==> src/rtl/regfile_2r1w.sv <==
// rtl/regfile_2r1w.sv - Two-read / one-write flip-flop register file with byte enables
//
// Purpose:
//   DEPTH x WIDTH register file built from flops. It has two independent
//   combinational read ports and one write port with byte enables. There is
//   also a synchronous clear and an asynchronous active-low reset.
//
// Optional feature (macro REGFILE_BYPASS_EN):
//   When REGFILE_BYPASS_EN is defined, each read port forwards the write in
//   flight. If the read address matches a valid write, the port returns the
//   merged word before the clock edge. If clr is high, the port returns zero.
//   When the macro is undefined, no forwarding logic is built and the ports
//   read storage only.
//
// Parameters:
//   WIDTH    - data bits per entry; must be a multiple of 8
//   DEPTH    - number of entries, 2..256
//   ZERO_REG - 1: entry 0 is hard-wired to zero and ignores writes
//
// Ports:
//   clk        in   clock; all state changes on the rising edge
//   reset_n    in   asynchronous active-low reset; clears all entries
//   clr        in   synchronous clear of all entries; has priority over we
//   we         in   write enable
//   wr_addr    in   [AW-1:0]      write address
//   wr_be      in   [WIDTH/8-1:0] byte enables; bit k covers bits 8k+7..8k
//   wr_data    in   [WIDTH-1:0]   write data
//   rd_addr0   in   [AW-1:0]      read address, port 0
//   rd_addr1   in   [AW-1:0]      read address, port 1
//   rd_data0   out  [WIDTH-1:0]   read data, port 0 (combinational)
//   rd_data1   out  [WIDTH-1:0]   read data, port 1 (combinational)

module regfile_2r1w #(
  parameter int  WIDTH    = 32,
  parameter int  DEPTH    = 8,
  parameter int  ZERO_REG = 0,
  localparam int AW       = $clog2(DEPTH)
) (
  input  logic               clk,
  input  logic               reset_n,
  input  logic               clr,
  input  logic               we,
  input  logic [AW-1:0]      wr_addr,
  input  logic [WIDTH/8-1:0] wr_be,
  input  logic [WIDTH-1:0]   wr_data,
  input  logic [AW-1:0]      rd_addr0,
  input  logic [AW-1:0]      rd_addr1,
  output logic [WIDTH-1:0]   rd_data0,
  output logic [WIDTH-1:0]   rd_data1
);

  localparam int          NB      = WIDTH / 8;
  // One extra bit so that DEPTH itself fits when DEPTH is a power of two.
  localparam logic [AW:0] DEPTH_W = (AW+1)'(DEPTH);

  logic [WIDTH-1:0] mem_q [DEPTH];
  logic [WIDTH-1:0] mem_d [DEPTH];

  logic             wr_in_range;
  logic             wr_valid;
  logic [WIDTH-1:0] wr_old;
  logic [WIDTH-1:0] wr_merged;
  logic [WIDTH-1:0] rd_raw0;
  logic [WIDTH-1:0] rd_raw1;

  // An address is usable when it is inside the array. With ZERO_REG set,
  // address 0 is not usable.
  function automatic logic addr_in_range(input logic [AW-1:0] a);
    return ({1'b0, a} < DEPTH_W);
  endfunction

  function automatic logic addr_ok(input logic [AW-1:0] a);
    return addr_in_range(a) && !((ZERO_REG != 0) && (a == '0));
  endfunction

  // ---------------------------------------------------------------------
  // Write path
  // ---------------------------------------------------------------------
  always_comb begin
    wr_in_range = addr_in_range(wr_addr);
    wr_valid    = we && !clr && addr_ok(wr_addr);
  end

  // The out-of-range guard keeps the index inside the array when DEPTH is
  // not a power of two. The merged value is not used in that case.
  always_comb begin
    wr_old = '0;
    if (wr_in_range) begin
      wr_old = mem_q[wr_addr];
    end
  end

  // Enabled bytes come from wr_data; the other bytes keep the stored value.
  // The forwarding path reuses this same word, so a forwarded read matches
  // what the entry will hold after the edge.
  always_comb begin
    wr_merged = wr_old;
    for (int k = 0; k < NB; k++) begin
      if (wr_be[k]) begin
        wr_merged[8*k +: 8] = wr_data[8*k +: 8];
      end
    end
  end

  always_comb begin
    for (int i = 0; i < DEPTH; i++) begin
      mem_d[i] = mem_q[i];
    end
    if (clr) begin
      for (int i = 0; i < DEPTH; i++) begin
        mem_d[i] = '0;
      end
    end else if (wr_valid) begin
      mem_d[wr_addr] = wr_merged;
    end
  end

  always_ff @(posedge clk or negedge reset_n) begin
    if (!reset_n) begin
      for (int i = 0; i < DEPTH; i++) begin
        mem_q[i] <= '0;
      end
    end else begin
      for (int i = 0; i < DEPTH; i++) begin
        mem_q[i] <= mem_d[i];
      end
    end
  end

  // ---------------------------------------------------------------------
  // Read path
  // ---------------------------------------------------------------------
  always_comb begin
    rd_raw0 = '0;
    if (addr_ok(rd_addr0)) begin
      rd_raw0 = mem_q[rd_addr0];
    end
  end

  always_comb begin
    rd_raw1 = '0;
    if (addr_ok(rd_addr1)) begin
      rd_raw1 = mem_q[rd_addr1];
    end
  end

`ifdef REGFILE_BYPASS_EN
  // Forwarding only applies to usable addresses. Out-of-range addresses
  // and the zero register still read 0, so the bypass is gated by addr_ok.
  // The outputs are also forced to 0 during reset, because an incoming
  // write would otherwise leak through the bypass.
  always_comb begin
    rd_data0 = '0;
    if (reset_n && addr_ok(rd_addr0)) begin
      if (clr) begin
        rd_data0 = '0;
      end else if (wr_valid && (rd_addr0 == wr_addr)) begin
        rd_data0 = wr_merged;
      end else begin
        rd_data0 = rd_raw0;
      end
    end
  end

  always_comb begin
    rd_data1 = '0;
    if (reset_n && addr_ok(rd_addr1)) begin
      if (clr) begin
        rd_data1 = '0;
      end else if (wr_valid && (rd_addr1 == wr_addr)) begin
        rd_data1 = wr_merged;
      end else begin
        rd_data1 = rd_raw1;
      end
    end
  end
`else
  // Storage is already zero while reset is held. The reset_n gate only
  // keeps the outputs explicitly zero during reset, which matches the
  // bypass build.
  always_comb begin
    rd_data0 = '0;
    if (reset_n) begin
      rd_data0 = rd_raw0;
    end
  end

  always_comb begin
    rd_data1 = '0;
    if (reset_n) begin
      rd_data1 = rd_raw1;
    end
  end
`endif

endmodule

==> config.mk <==
export PLATFORM = asap7
export DESIGN_NAME = regfile_2r1w
export DESIGN_NICKNAME = d
export VERILOG_FILES = /design/src/rtl/regfile_2r1w.sv
export SDC_FILE = /design/constraint.sdc
export NUM_CORES = 1
export LEC_CHECK = 0
export CORE_MARGIN = 1
export CORE_UTILIZATION = 55
export CORNER = TC
export CTS_CLUSTER_SIZE = 12
export DETAILED_ROUTE_END_ITERATION = 10
export DONT_BUFFER_PORTS = 1
export GPL_TIMING_DRIVEN = 0
export PLACE_DENSITY = 0.73
export SETUP_SLACK_MARGIN = 20.0
export SKIP_LAST_GASP = 1
export SYNTH_ARGS = -nofsm -noshare
export SYNTH_HDL_FRONTEND = slang
export SYNTH_SLANG_ARGS = --single-unit
export TNS_END_PERCENT = 30
==> constraint.sdc <==
# times in ps, capacitances in fF
create_clock -name clk -period 425 [get_ports clk]
set_input_delay 85 -clock clk [delete_from_list [all_inputs] [get_ports clk]]
set_output_delay 85 -clock clk [all_outputs]
set_load 2 [all_outputs]
[Yosys cells after proc, flatten, opt, wreduce, memory -nomap -nowiden]
Cells that the tools add are included.
Storage, ports and cells
  register bits after elaboration: 256
  bits of input ports: 49
  logic and storage cells: 39
Cells by class
  $lt $le $gt $ge: 4
  mux-type cells: 20
  bitwise gates (word level): 3
  reductions and logical operators: 4
Operators by type and width (number)
  $mux W256: 2
  $bmux W32 S3: 3
  $mux W32: 9
  $bwmux W256: 1
  $demux W32 S3: 1
  $mux W8: 4
  $ge A4 B4 Y1 const B: 3
  $not A3 Y4: 3
  $lt A4 B1 Y1 const B: 1
  $logic_and A1 B1 Y1: 2
  $reduce_bool A2 Y1: 1
  $logic_not A1 Y1: 1

[Depth between registers and ports, before layout]
Gate-level depths: netlist of run 1.
  word-level depth: 8
  depth in mapped cells: 8
  mapped depth without buffers: 5

[Worst setup path after synthesis of run 1]
Ideal clock, no wire load.
  path kind: input -> output
  from: in rd_addr0[0]
  to: out rd_data0[19]
  data arrival time: 283.5 ps
  data required time: 340.0 ps
  slack: 56.5 ps
  stages on the path: 7
  path buffers: 3
  cell sequence: BUFx2 > BUFx3 > BUFx2 > NAND2x1 > OA211x2 > OR3x1 > OA211x2
On the way
  cells in the longest elaborated chain, start to end: 5
RTL lines
  start, declared: RTL line 46  | input logic [AW-1:0] rd_addr0,
  $not A3 Y4 (not written as such): RTL line 136  | rd_raw0 = mem_q[rd_addr0];
  $bmux W32 S3: RTL line 136
  $mux W32 (not written as such) (2 in series): RTL line 136
  $mux W32: RTL line 183  | if (reset_n) begin
  end, declared: RTL line 48  | output logic [WIDTH-1:0] rd_data0,
Every way passes these cells. The select of a mux whose other input is x is not followed.

[Final worst setup path of run 1]
  from: in rd_addr1[0]
  to: out rd_data1[26]
On the way
  cells in the longest elaborated chain, start to end: 5
RTL lines
  start, declared: RTL line 47  | input logic [AW-1:0] rd_addr1,
  $not A3 Y4 (not written as such): RTL line 143  | rd_raw1 = mem_q[rd_addr1];
  $bmux W32 S3: RTL line 143
  $mux W32 (not written as such) (2 in series): RTL line 143
  $mux W32: RTL line 190  | if (reset_n) begin
  end, declared: RTL line 49  | output logic [WIDTH-1:0] rd_data1
Every way passes these cells. The select of a mux whose other input is x is not followed.

==> results.json, run 1 <==
{
  "regArea_um2": 97.0,
  "root_buffer": "BUFx8",
  "cellPowerDensity_nw_per_um2": 5120,
  "vias": 25300,
  "wire_per_inst_um": 4.14,
  "ys_warn_count": 1,
  "antenna_left": 0,
  "fin_area_um2": 297,
  "grt.overflow.total": 0,
  "rows": 81,
  "start_kind": "primary input",
  "fin_cells": 2514,
  "drv_slew": 0,
  "critPathRequiredTime_ps": 340,
  "die_x_um": 24.2,
  "area_growth_pct": 9.46,
  "p_total_mw": 1.52,
  "min_path_type": "in -> async",
  "hold_violations": 0,
  "layout.nets": 2401,
  "gr-usage-all-layers": 0.206,
  "min_period_over_period": 0.953,
  "avgViaCountPerCell": 10.1,
  "rsz0062_at_grt": "no",
  "syn_area_um2": 271,
  "dp.cells": 2480,
  "crit_slowest_cell": "BUFx2",
  "status": "finished clean",
  "cts_tree": "built",
  "path_class": "in -> out",
  "synth_area_per_cell_um2": 0.131,
  "worstMarginPinSlew_ps": 198,
  "route.detailed.drc": 0,
  "clock-sinks": 256,
  "grt_max_degree": 232,
  "synth.distinct_cells": 36,
  "synth-main-ff-cell": "DFFASRHQNx1",
  "cts_setup_buffers": 0,
  "ys_seq_area_frac": 0.358,
  "routed_wl_um": 10400,
  "clkTransAtPathRegs_ps": 12,
  "maxCapViolCount": 0,
  "largest_register": "mem_q",
  "relSlewSlack": 0.382,
  "fin_skew_ps": 11.0,
  "fp.coreArea_um2": 484,
  "syn_inst": 2063,
  "portBuffers": 0,
  "grt_first_pass_wirelength_um": 14100,
  "cp.arrival_ps": 320,
  "n_antenna_cell": 0,
  "synth_seq_cells": 256,
  "top_regs": "mem_q x256",
  "initial_core_util": 0.560,
  "io_pins": 113,
  "cp_max_fo": 10,
  "drtIter0Drc": 1006,
  "layout_min_cycle_time_ps": 405,
  "placed_area_um2": 287,
  "h-tree-depth": 1,
  "largest_reg_flops": 256,
  "dpl.hpwl_um": 7490,
  "die_h_um": 24.2,
  "worstPathCellList": "BUFx2, BUFx3, BUFx2, NAND2x1, OA211x2, OR3x1, OA211x2",
  "timing.fmax_ghz": 2.47,
  "cts_buffers": 25,
  "irDropWorstVdd_uv": 3010,
  "multi_input_area_um2": 146,
  "finalSetupViolCount": 0,
  "dr.pass1.iters": 4,
  "drive_gt1_frac": 0.290,
  "die_area_um2": 586,
  "async_flop_share": 1.00,
  "num-fill-cells": 2698,
  "clockBufferDepth": 3,
  "grt_pass1_vias": 21400,
  "worstSkewPairLatency_ps": 98,
  "end_kind": "output pin",
  "p_leak_nw": 208,
  "critPathMaxStageDelay_ps": 50,
  "setup_tns_ps": 0,
  "gp_congestion": 0.699
}
## repair_timing
| action | in CTS | in global routing |
|---|---|---|
| hold endpoints to repair | 231 | 1 |
| hold buffers | 2 | 2 |
| endpoints found under the setup margin | 0 | 2 |
## final timing paths
path,start,slack [ps],to,cells past startpoint
max in group asynchronous,reset_n,225,mem_q[102]$_DFFE_PN0P_,5
max,rd_addr1[0],20,rd_data1[26],7
min reg2reg,mem_q[98]$_DFFE_PN0P_,60,mem_q[98]$_DFFE_PN0P_,1
min in group clk,clr,17,mem_q[71]$_DFFE_PN0P_,3
min,reset_n,13,mem_q[156]$_DFFE_PN0P_,3
max reg2reg,mem_q[135]$_DFFE_PN0P_,147,mem_q[199]$_DFFE_PN0P_,6
## cells in the final DEF (no fill, tap or decap), types with 6 or more instances in the layout
master / n
AND2x2: 43
AND3x1: 78
AND4x1: 8
AO21x1: 119
AO22x1: 49
AO32x1: 124
AOI21x1: 6
BUFx16f: 22
BUFx2: 174
BUFx3: 22
BUFx6f: 19
DFFASRHQNx1: 256
INVx1: 226
NAND2x1: 262
NOR2x1: 42
OA211x2: 273
OA21x2: 24
OA222x2: 12
OA22x2: 15
OA31x2: 22
OAI22x1: 111
OR2x2: 27
OR3x1: 109
OR4x1: 17
TIEHIx1: 256
## cells in the mapped netlist, types with 3 or more instances
library cell / instances / share of area
OA211x2: 273 / 0.12
NAND2x1: 262 / 0.085
DFFASRHQNx1: 256 / 0.36
INVx1: 226 / 0.036
BUFx2: 172 / 0.046
AO32x1: 124 / 0.053
AO21x1: 119 / 0.038
OAI22x1: 111 / 0.060
OR3x1: 109 / 0.035
AND3x1: 78 / 0.025
AO22x1: 49 / 0.024
AND2x2: 43 / 0.014
NOR2x1: 42 / 0.014
OR2x2: 27 / 0.0087
OA21x2: 24 / 0.0090
OA31x2: 22 / 0.018
BUFx3: 21 / 0.0068
BUFx6f: 19 / 0.010
OR4x1: 17 / 0.0064
OA22x2: 15 / 0.0081
OA222x2: 12 / 0.0077
AND4x1: 8 / 0.0030
AOI21x1: 6 / 0.0026
AO221x1: 4 / 0.0022
NAND2x2: 4 / 0.0022
AND2x4: 3 / 0.0016
INVx2: 3 / 0.00065
## metal layers
metal | track usage | share of wire | wire (µm)
M6 | 0.00105 | 0.0045 | 47
M3 | 0.405 | 0.46 | 4770
M4 | 0.103 | 0.21 | 2160
M2 | 0.420 | 0.25 | 2640
M7 | 0.00574 | 0.0037 | 39
M5 | 0.0887 | 0.073 | 756
## through the flow
step	setup slack [ps]	hold WS (ps)	util
2_1_floorplan	56.5	58.0	-
3_3_place_gp	24.6	60.1	0.593
3_5_place_dp	25.3	60.5	0.593
4_1_cts	24.2	17.0	0.610
5_1_grt	20.7	10.8	0.613
6_report	20.1	12.9	0.613
## critical path, delay by kind of cell
family / cells / cell delay [ps]
compound gates: 2 / 83
buf+inv: 3 / 103
simple gates: 2 / 44
## where the power goes
group,leakage [nW],internal (mW),total [mW],switching (mW)
sequential,36.4,0.420,0.436,0.0161
combinational,159,0.149,0.415,0.265
clock,12.3,0.381,0.668,0.287
total,208,0.950,1.52,0.569
## cell type report
cell class / count / share of cell area
plain buffers: 215 / 0.0595
clock buffers: 25 / 0.0255
clock inverters: 2 / 0.00157
inverters: 230 / 0.0342
multi-input cells: 1361 / 0.493
flip-flops and latches: 256 / 0.327
well taps: 162 / 0.0159
tie cells: 256 / 0.0377
repair buffers: 7 / 0.00575
## kinds of logic (layout without fill, tap and decap cells)
kind of cell	after synthesis	after routing	synth area share
AND/OR/NAND/NOR	596	596	0.196
AO/OA/AOI/OAI	765	765	0.344
other	1	256	0.000161
buffers and inverters	445	479	0.103
flip-flops	256	256	0.358
No activity file was read; power rests on OpenSTA's default activity.
==> run 2: changes to the inputs <==
- ABC_AREA: default -> 1
==> run 2 against run 1 <==
Effect of this change: worst hold slack worse by 8.1 ps; via count up 0.30%; final cell count up 22%; fmax grew 9.3%; die area is 13% higher; clock power is essentially flat; clock skew is 0.63 ps lower; combinational power about the same; critical path depth did not move.
==> results.json, run 2 <==
{
  "clkTransAtPathRegs_ps": 13,
  "route.detailed.drc": 0,
  "dpl.hpwl_um": 6750,
  "root_buffer": "BUFx8",
  "worstSkewPairLatency_ps": 100,
  "synth_seq_cells": 256,
  "wire_per_inst_um": 3.16,
  "async_flop_share": 1.00,
  "synthTopCellsByCount": "NAND2x1 (608), AO21x1 (512), OAI21x1 (384)",
  "critPathMostFrequentCell": "AO21x1",
  "die_h_um": 25.8,
  "antenna_left": 0,
  "synthTopCellsByArea": "DFFASRHQNx1 (31%), NAND2x1 (17%), AO21x1 (14%), OAI21x1 (14%), AOI21x1 (6.0%)",
  "clkPwrFrac": 0.445,
  "synth.most_common_cell": "NAND2x1",
  "p_int_uw": 922,
  "rsz0062_at_grt": "no",
  "p_comb_frac": 0.279,
  "rows": 87,
  "synth_area_per_cell_um2": 0.120,
  "setup_tns_ps": 0,
  "critPathRequiredTime_ps": 340,
  "relSlewSlack": 0.409,
  "clockBufferDepth": 3,
  "syn_area_um2": 311,
  "layout.nets": 2934,
  "n_antenna_cell": 0,
  "fin_cells": 3059,
  "vias": 25300,
  "seqPwrFrac": 0.276,
  "routed_wl_um": 9660,
  "reg2reg_to": "mem_q[50]$_DFFE_PN0P_",
  "path_class": "in -> out",
  "start_kind": "primary input",
  "largest_register": "mem_q",
  "drive_gt1_frac": 0.104,
  "io_pins": 113,
  "synth-main-ff-cell": "DFFASRHQNx1",
  "area_growth_pct": 8.24,
  "grt_max_degree": 205,
  "r2r-start": "mem_q[18]$_DFFE_PN0P_",
  "avgViaCountPerCell": 8.29,
  "power_switching_uw": 579,
  "gr-usage-all-layers": 0.171,
  "fp.coreArea_um2": 557,
  "largest_reg_flops": 256,
  "reg2regPathDepth": 7,
  "cts_tree": "built",
  "layout_min_cycle_time_ps": 370,
  "worstPathCellList": "INVx1, BUFx2, AO21x1, AO21x1, NAND2x1, OAI21x1, NOR2x1",
  "cp_max_fo": 10,
  "clock-sinks": 256,
  "post-place-ws_ps": 11.2,
  "cts_setup_buffers": 0,
  "die_area_um2": 664,
  "p_leak_nw": 262,
  "dp.cells": 3027,
  "grt_pass1_vias": 22400,
  "min_path_type": "in -> async",
  "worstMarginPinSlew_ps": 189,
  "hold_violations": 0,
  "status": "finished clean",
  "swShare": 0.386,
  "cellPowerDensity_nw_per_um2": 4470,
  "final_cell_mix": "NAND2x1 (608), AO21x1 (512), OAI21x1 (384), INVx1 (265)",
  "yosysTopAreaCellShare": 0.312,
  "holdWs_ps": 4.84,
  "grt.overflow.total": 0,
  "crit_slowest_cell": "BUFx2",
  "h-tree-depth": 1,
  "synth.distinct_cells": 23,
  "dr.pass1.iters": 4,
  "initial_core_util": 0.558,
  "cp.arrival_ps": 285,
  "portBuffers": 0,
  "drv_slew": 0,
  "grt_first_pass_wirelength_um": 13700,
  "finalSetupViolCount": 0,
  "irDropWorstVdd_uv": 2300,
  "drtIter0Drc": 425,
  "syn_inst": 2598,
  "ys_warn_count": 1,
  "fin_skew_ps": 10.4,
  "gp_congestion": 0.637,
  "worst_slack_ps": 54.7,
  "final_common_cell": "NAND2x1",
  "num-fill-cells": 3048,
  "cts_buffers": 25,
  "maxCapViolCount": 0,
  "top_regs": "mem_q x256",
  "reg2reg_setup_slack_ps": 180,
  "synth_top_cell_by_area": "DFFASRHQNx1",
  "end_kind": "output pin",
  "critPathMaxStageDelay_ps": 54,
  "timing.fmax_ghz": 2.70,
  "die_x_um": 25.8,
  "min_period_over_period": 0.871,
  "ys_seq_area_frac": 0.312
}
## run 2: changes by cell type in the layout (fill, tap and decap cells not counted), moves of 49 or more
| cell | change |
|---|---|
| AO21x1 | +393 |
| OA211x2 | -273 |
| OAI21x1 | +384 |
| BUFx2 | -65 |
| AO22x1 | -49 |
| OAI22x1 | -111 |
| NAND2x1 | +346 |
| OR3x1 | -94 |
| AOI21x1 | +154 |
| AO32x1 | -124 |
## run 2: cell families after synthesis
group / share of synthesized area
compound gates: 0.351
simple gates: 0.221
buf+inv: 0.116
flops: 0.312
other cells: 0.000141
## run 2: power groups by stage
stage | sequential, mW | combinational (mW) | clock, mW
floorplan | 0.422 | 0.325 | 0
global placement | 0.423 | 0.388 | 0
detailed placement | 0.423 | 0.391 | 0
CTS | 0.415 | 0.407 | 0.669
global route | 0.415 | 0.428 | 0.693
finish | 0.415 | 0.418 | 0.669
## run 2: final cells by class
| cell class | count | area (µm²) | area share |
|---|---|---|---|
| multi-input combinational | 1848 | 178 | 0.528 |
| sequential | 256 | 97.0 | 0.289 |
| buffer | 221 | 23.7 | 0.0705 |
| inverter | 272 | 12.2 | 0.0363 |
| tie | 256 | 11.2 | 0.0333 |
| clock buffer | 25 | 7.58 | 0.0225 |
| tap | 174 | 5.07 | 0.0151 |
| timing repair buffer | 5 | 1.30 | 0.00386 |
| clock inverter | 2 | 0.467 | 0.00139 |
## run 2: metal layers
layer | share of wire | vias up | global-route usage | routed length [µm]
M1 | - | 8760 | - | -
M2 | 0.31 | 13800 | 0.379 | 2980
M3 | 0.49 | 2437 | 0.353 | 4730
M4 | 0.16 | 324 | 0.0592 | 1590
M5 | 0.036 | 12 | 0.0396 | 349
M6 | 0.00062 | 4 | 0 | 6
M7 | 0.0012 | - | 0.00134 | 12
## run 2: timing repair
item | CTS | global route
endpoints found under the hold margin | 204 | 7
hold buffers | 2 | 1
endpoints found under the setup margin | 13 | 0
## run 2: per-stage QoR
stage	utilization	area [µm²]	total power, mW
after floorplan	-	322	0.747
after global placement	0.587	327	0.811
after detailed placement	0.587	327	0.814
after CTS	0.602	335	1.49
after global routing	0.604	336	1.54
final	0.604	336	1.50
## run 2: how the worst max path moves through the flow
stage / start / end / slack (ps)
finish: rd_addr1[1] / rd_data1[11] / 55
global route: rd_addr0[0] / rd_data0[18] / 52
CTS: rd_addr1[1] / rd_data1[6] / 63
detailed placement: reset_n / rd_data0[11] / 11
global placement: reset_n / rd_data0[11] / 45
floorplan: rd_addr1[0] / rd_data1[10] / 102
## run 2: worst max-delay path, delay by kind of cell
family                 cells  cell delay, ps
AND/OR/NAND/NOR            2              36
AO/OA/AOI/OAI              3              68
buffers and inverters      2              88
==> run 3: changes to the inputs <==
- CORE_UTILIZATION: 55 -> 30
- PLACE_DENSITY: 0.73 -> default
==> run 3 against run 2 <==
Effect of this change: global-route usage decreased by 6.4 points; combinational power up 2%; clock skew up 1.3 ps; largest cell class unchanged; highest routed layer unchanged.
==> results.json, run 3 (same netlist as run 2, synthesis figures left out) <==
{
  "fin_skew_ps": 11.7,
  "cts_tree": "built",
  "rsz0062_at_grt": "no",
  "drive_gt1_frac": 0.105,
  "initial_core_util": 0.303,
  "worstMarginPinSlew_ps": 198,
  "critPathRequiredTime_ps": 340,
  "hold_violations": 0,
  "dpl.hpwl_um": 7450,
  "final_common_cell": "NAND2x1",
  "io_pins": 113,
  "end_kind": "output pin",
  "grt_max_degree": 117,
  "top_regs": "mem_q x256",
  "cp-startpoint": "rd_addr0[1]",
  "p_total_mw": 1.52,
  "placed_area_um2": 331,
  "fp.coreArea_um2": 1020,
  "wire_per_inst_um": 3.32,
  "holdWs_ps": 19.1,
  "worstSkewPairLatency_ps": 100,
  "cp.arrival_ps": 287,
  "relSlewSlack": 0.382,
  "n_antenna_cell": 0,
  "largest_register": "mem_q",
  "h-tree-depth": 1,
  "grt.overflow.total": 0,
  "min_period_over_period": 0.875,
  "drv_slew": 0,
  "dr.pass1.iters": 4,
  "fin_util": 0.333,
  "reg2regPathDepth": 7,
  "fin_area_um2": 341,
  "irDropWorstVdd_uv": 3330,
  "num-fill-cells": 5120,
  "route.detailed.drc": 0,
  "cts_buffers": 25,
  "dp.cells": 3151,
  "gp_congestion": 0.595,
  "reg2reg_setup_slack_ps": 183,
  "clkTransAtPathRegs_ps": 13,
  "fin_cells": 3184,
  "clock-sinks": 256,
  "path_class": "in -> out",
  "timing.fmax_ghz": 2.69,
  "rows": 118,
  "reg2reg_to": "mem_q[60]$_DFFE_PN0P_",
  "portBuffers": 0,
  "r2r-start": "mem_q[124]$_DFFE_PN0P_",
  "multi_input_area_um2": 178,
  "routed_wl_um": 10600,
  "vias": 25200,
  "die_area_um2": 1170,
  "antenna_left": 0,
  "post-place-ws_ps": -34.9,
  "grt_first_pass_wirelength_um": 14500,
  "die_x_um": 34.2,
  "layout_min_cycle_time_ps": 372,
  "p_leak_nw": 264,
  "drtIter0Drc": 305,
  "regArea_um2": 97.0,
  "cellPowerDensity_nw_per_um2": 4460,
  "largest_reg_flops": 256,
  "clockBufferDepth": 3,
  "worst_slack_ps": 53.1,
  "min_path_type": "in -> async",
  "m2_length_um": 3730,
  "wl_m4_um": 1290,
  "cp-endpoint": "rd_data0[22]",
  "area_growth_pct": 9.77,
  "layout.nets": 2937,
  "final_cell_mix": "NAND2x1 (608), AO21x1 (512), OAI21x1 (384), INVx1 (265)",
  "setup_tns_ps": 0,
  "die_h_um": 34.2,
  "maxCapViolCount": 0,
  "start_kind": "primary input",
  "gr-usage-all-layers": 0.106,
  "root_buffer": "BUFx8",
  "cp_max_fo": 10,
  "wl_m3_um": 5190,
  "status": "finished clean",
  "avgViaCountPerCell": 7.91,
  "finalSetupViolCount": 0,
  "grt_pass1_vias": 21400
}
-- run 3: worst max-delay path: stages --
cell and delay, ps:
INVx1 32, BUFx2 51, AO21x1 29, AO21x1 26, NAND2x1 20, OAI21x1 14
NOR2x1 25
-- run 3: power by group --
group	switching, mW	internal [mW]	total, mW
Sequential	0.00774	0.407	0.414
Combinational	0.289	0.138	0.427
Clock	0.298	0.381	0.679
Total	0.595	0.926	1.52
-- run 3: worst min-delay path by stage --
stage                                  end  slack, ps
floorplan             mem_q[0]$_DFFE_PN0P_         64
global placement    mem_q[115]$_DFFE_PN0P_         82
detailed placement  mem_q[110]$_DFFE_PN0P_         82
CTS                 mem_q[226]$_DFFE_PN0P_         20
global route        mem_q[226]$_DFFE_PN0P_         15
finish              mem_q[226]$_DFFE_PN0P_         19
-- run 3: timing repair --
item | in CTS | in global routing
endpoints found under the setup margin | 64 | 0
endpoints found under the hold margin | 1 | 4
hold buffers | 1 | 1
resized for setup | 3 | 0
setup buffers | 1 | 0
-- run 3: final cells by class --
cell class                 instances  area share
sequential                       256       0.285
timing repair buffer               9     0.00735
buffer                           220      0.0695
multi-input combinational       1848       0.521
clock inverter                     2     0.00137
inverter                         272      0.0358
tap                              296      0.0253
tie                              256      0.0328
clock buffer                      25      0.0222
-- run 3: per-layer routing --
layer / vias to the layer above / part of all wire / GRT usage
M1: 8766 / - / -
M5: 4 / 0.033 / 0.0216
M4: 218 / 0.12 / 0.0322
M2: 14300 / 0.35 / 0.240
M6: 2 / 0.00038 / 0
M7: - / 0.00094 / 0
M3: 1929 / 0.49 / 0.223
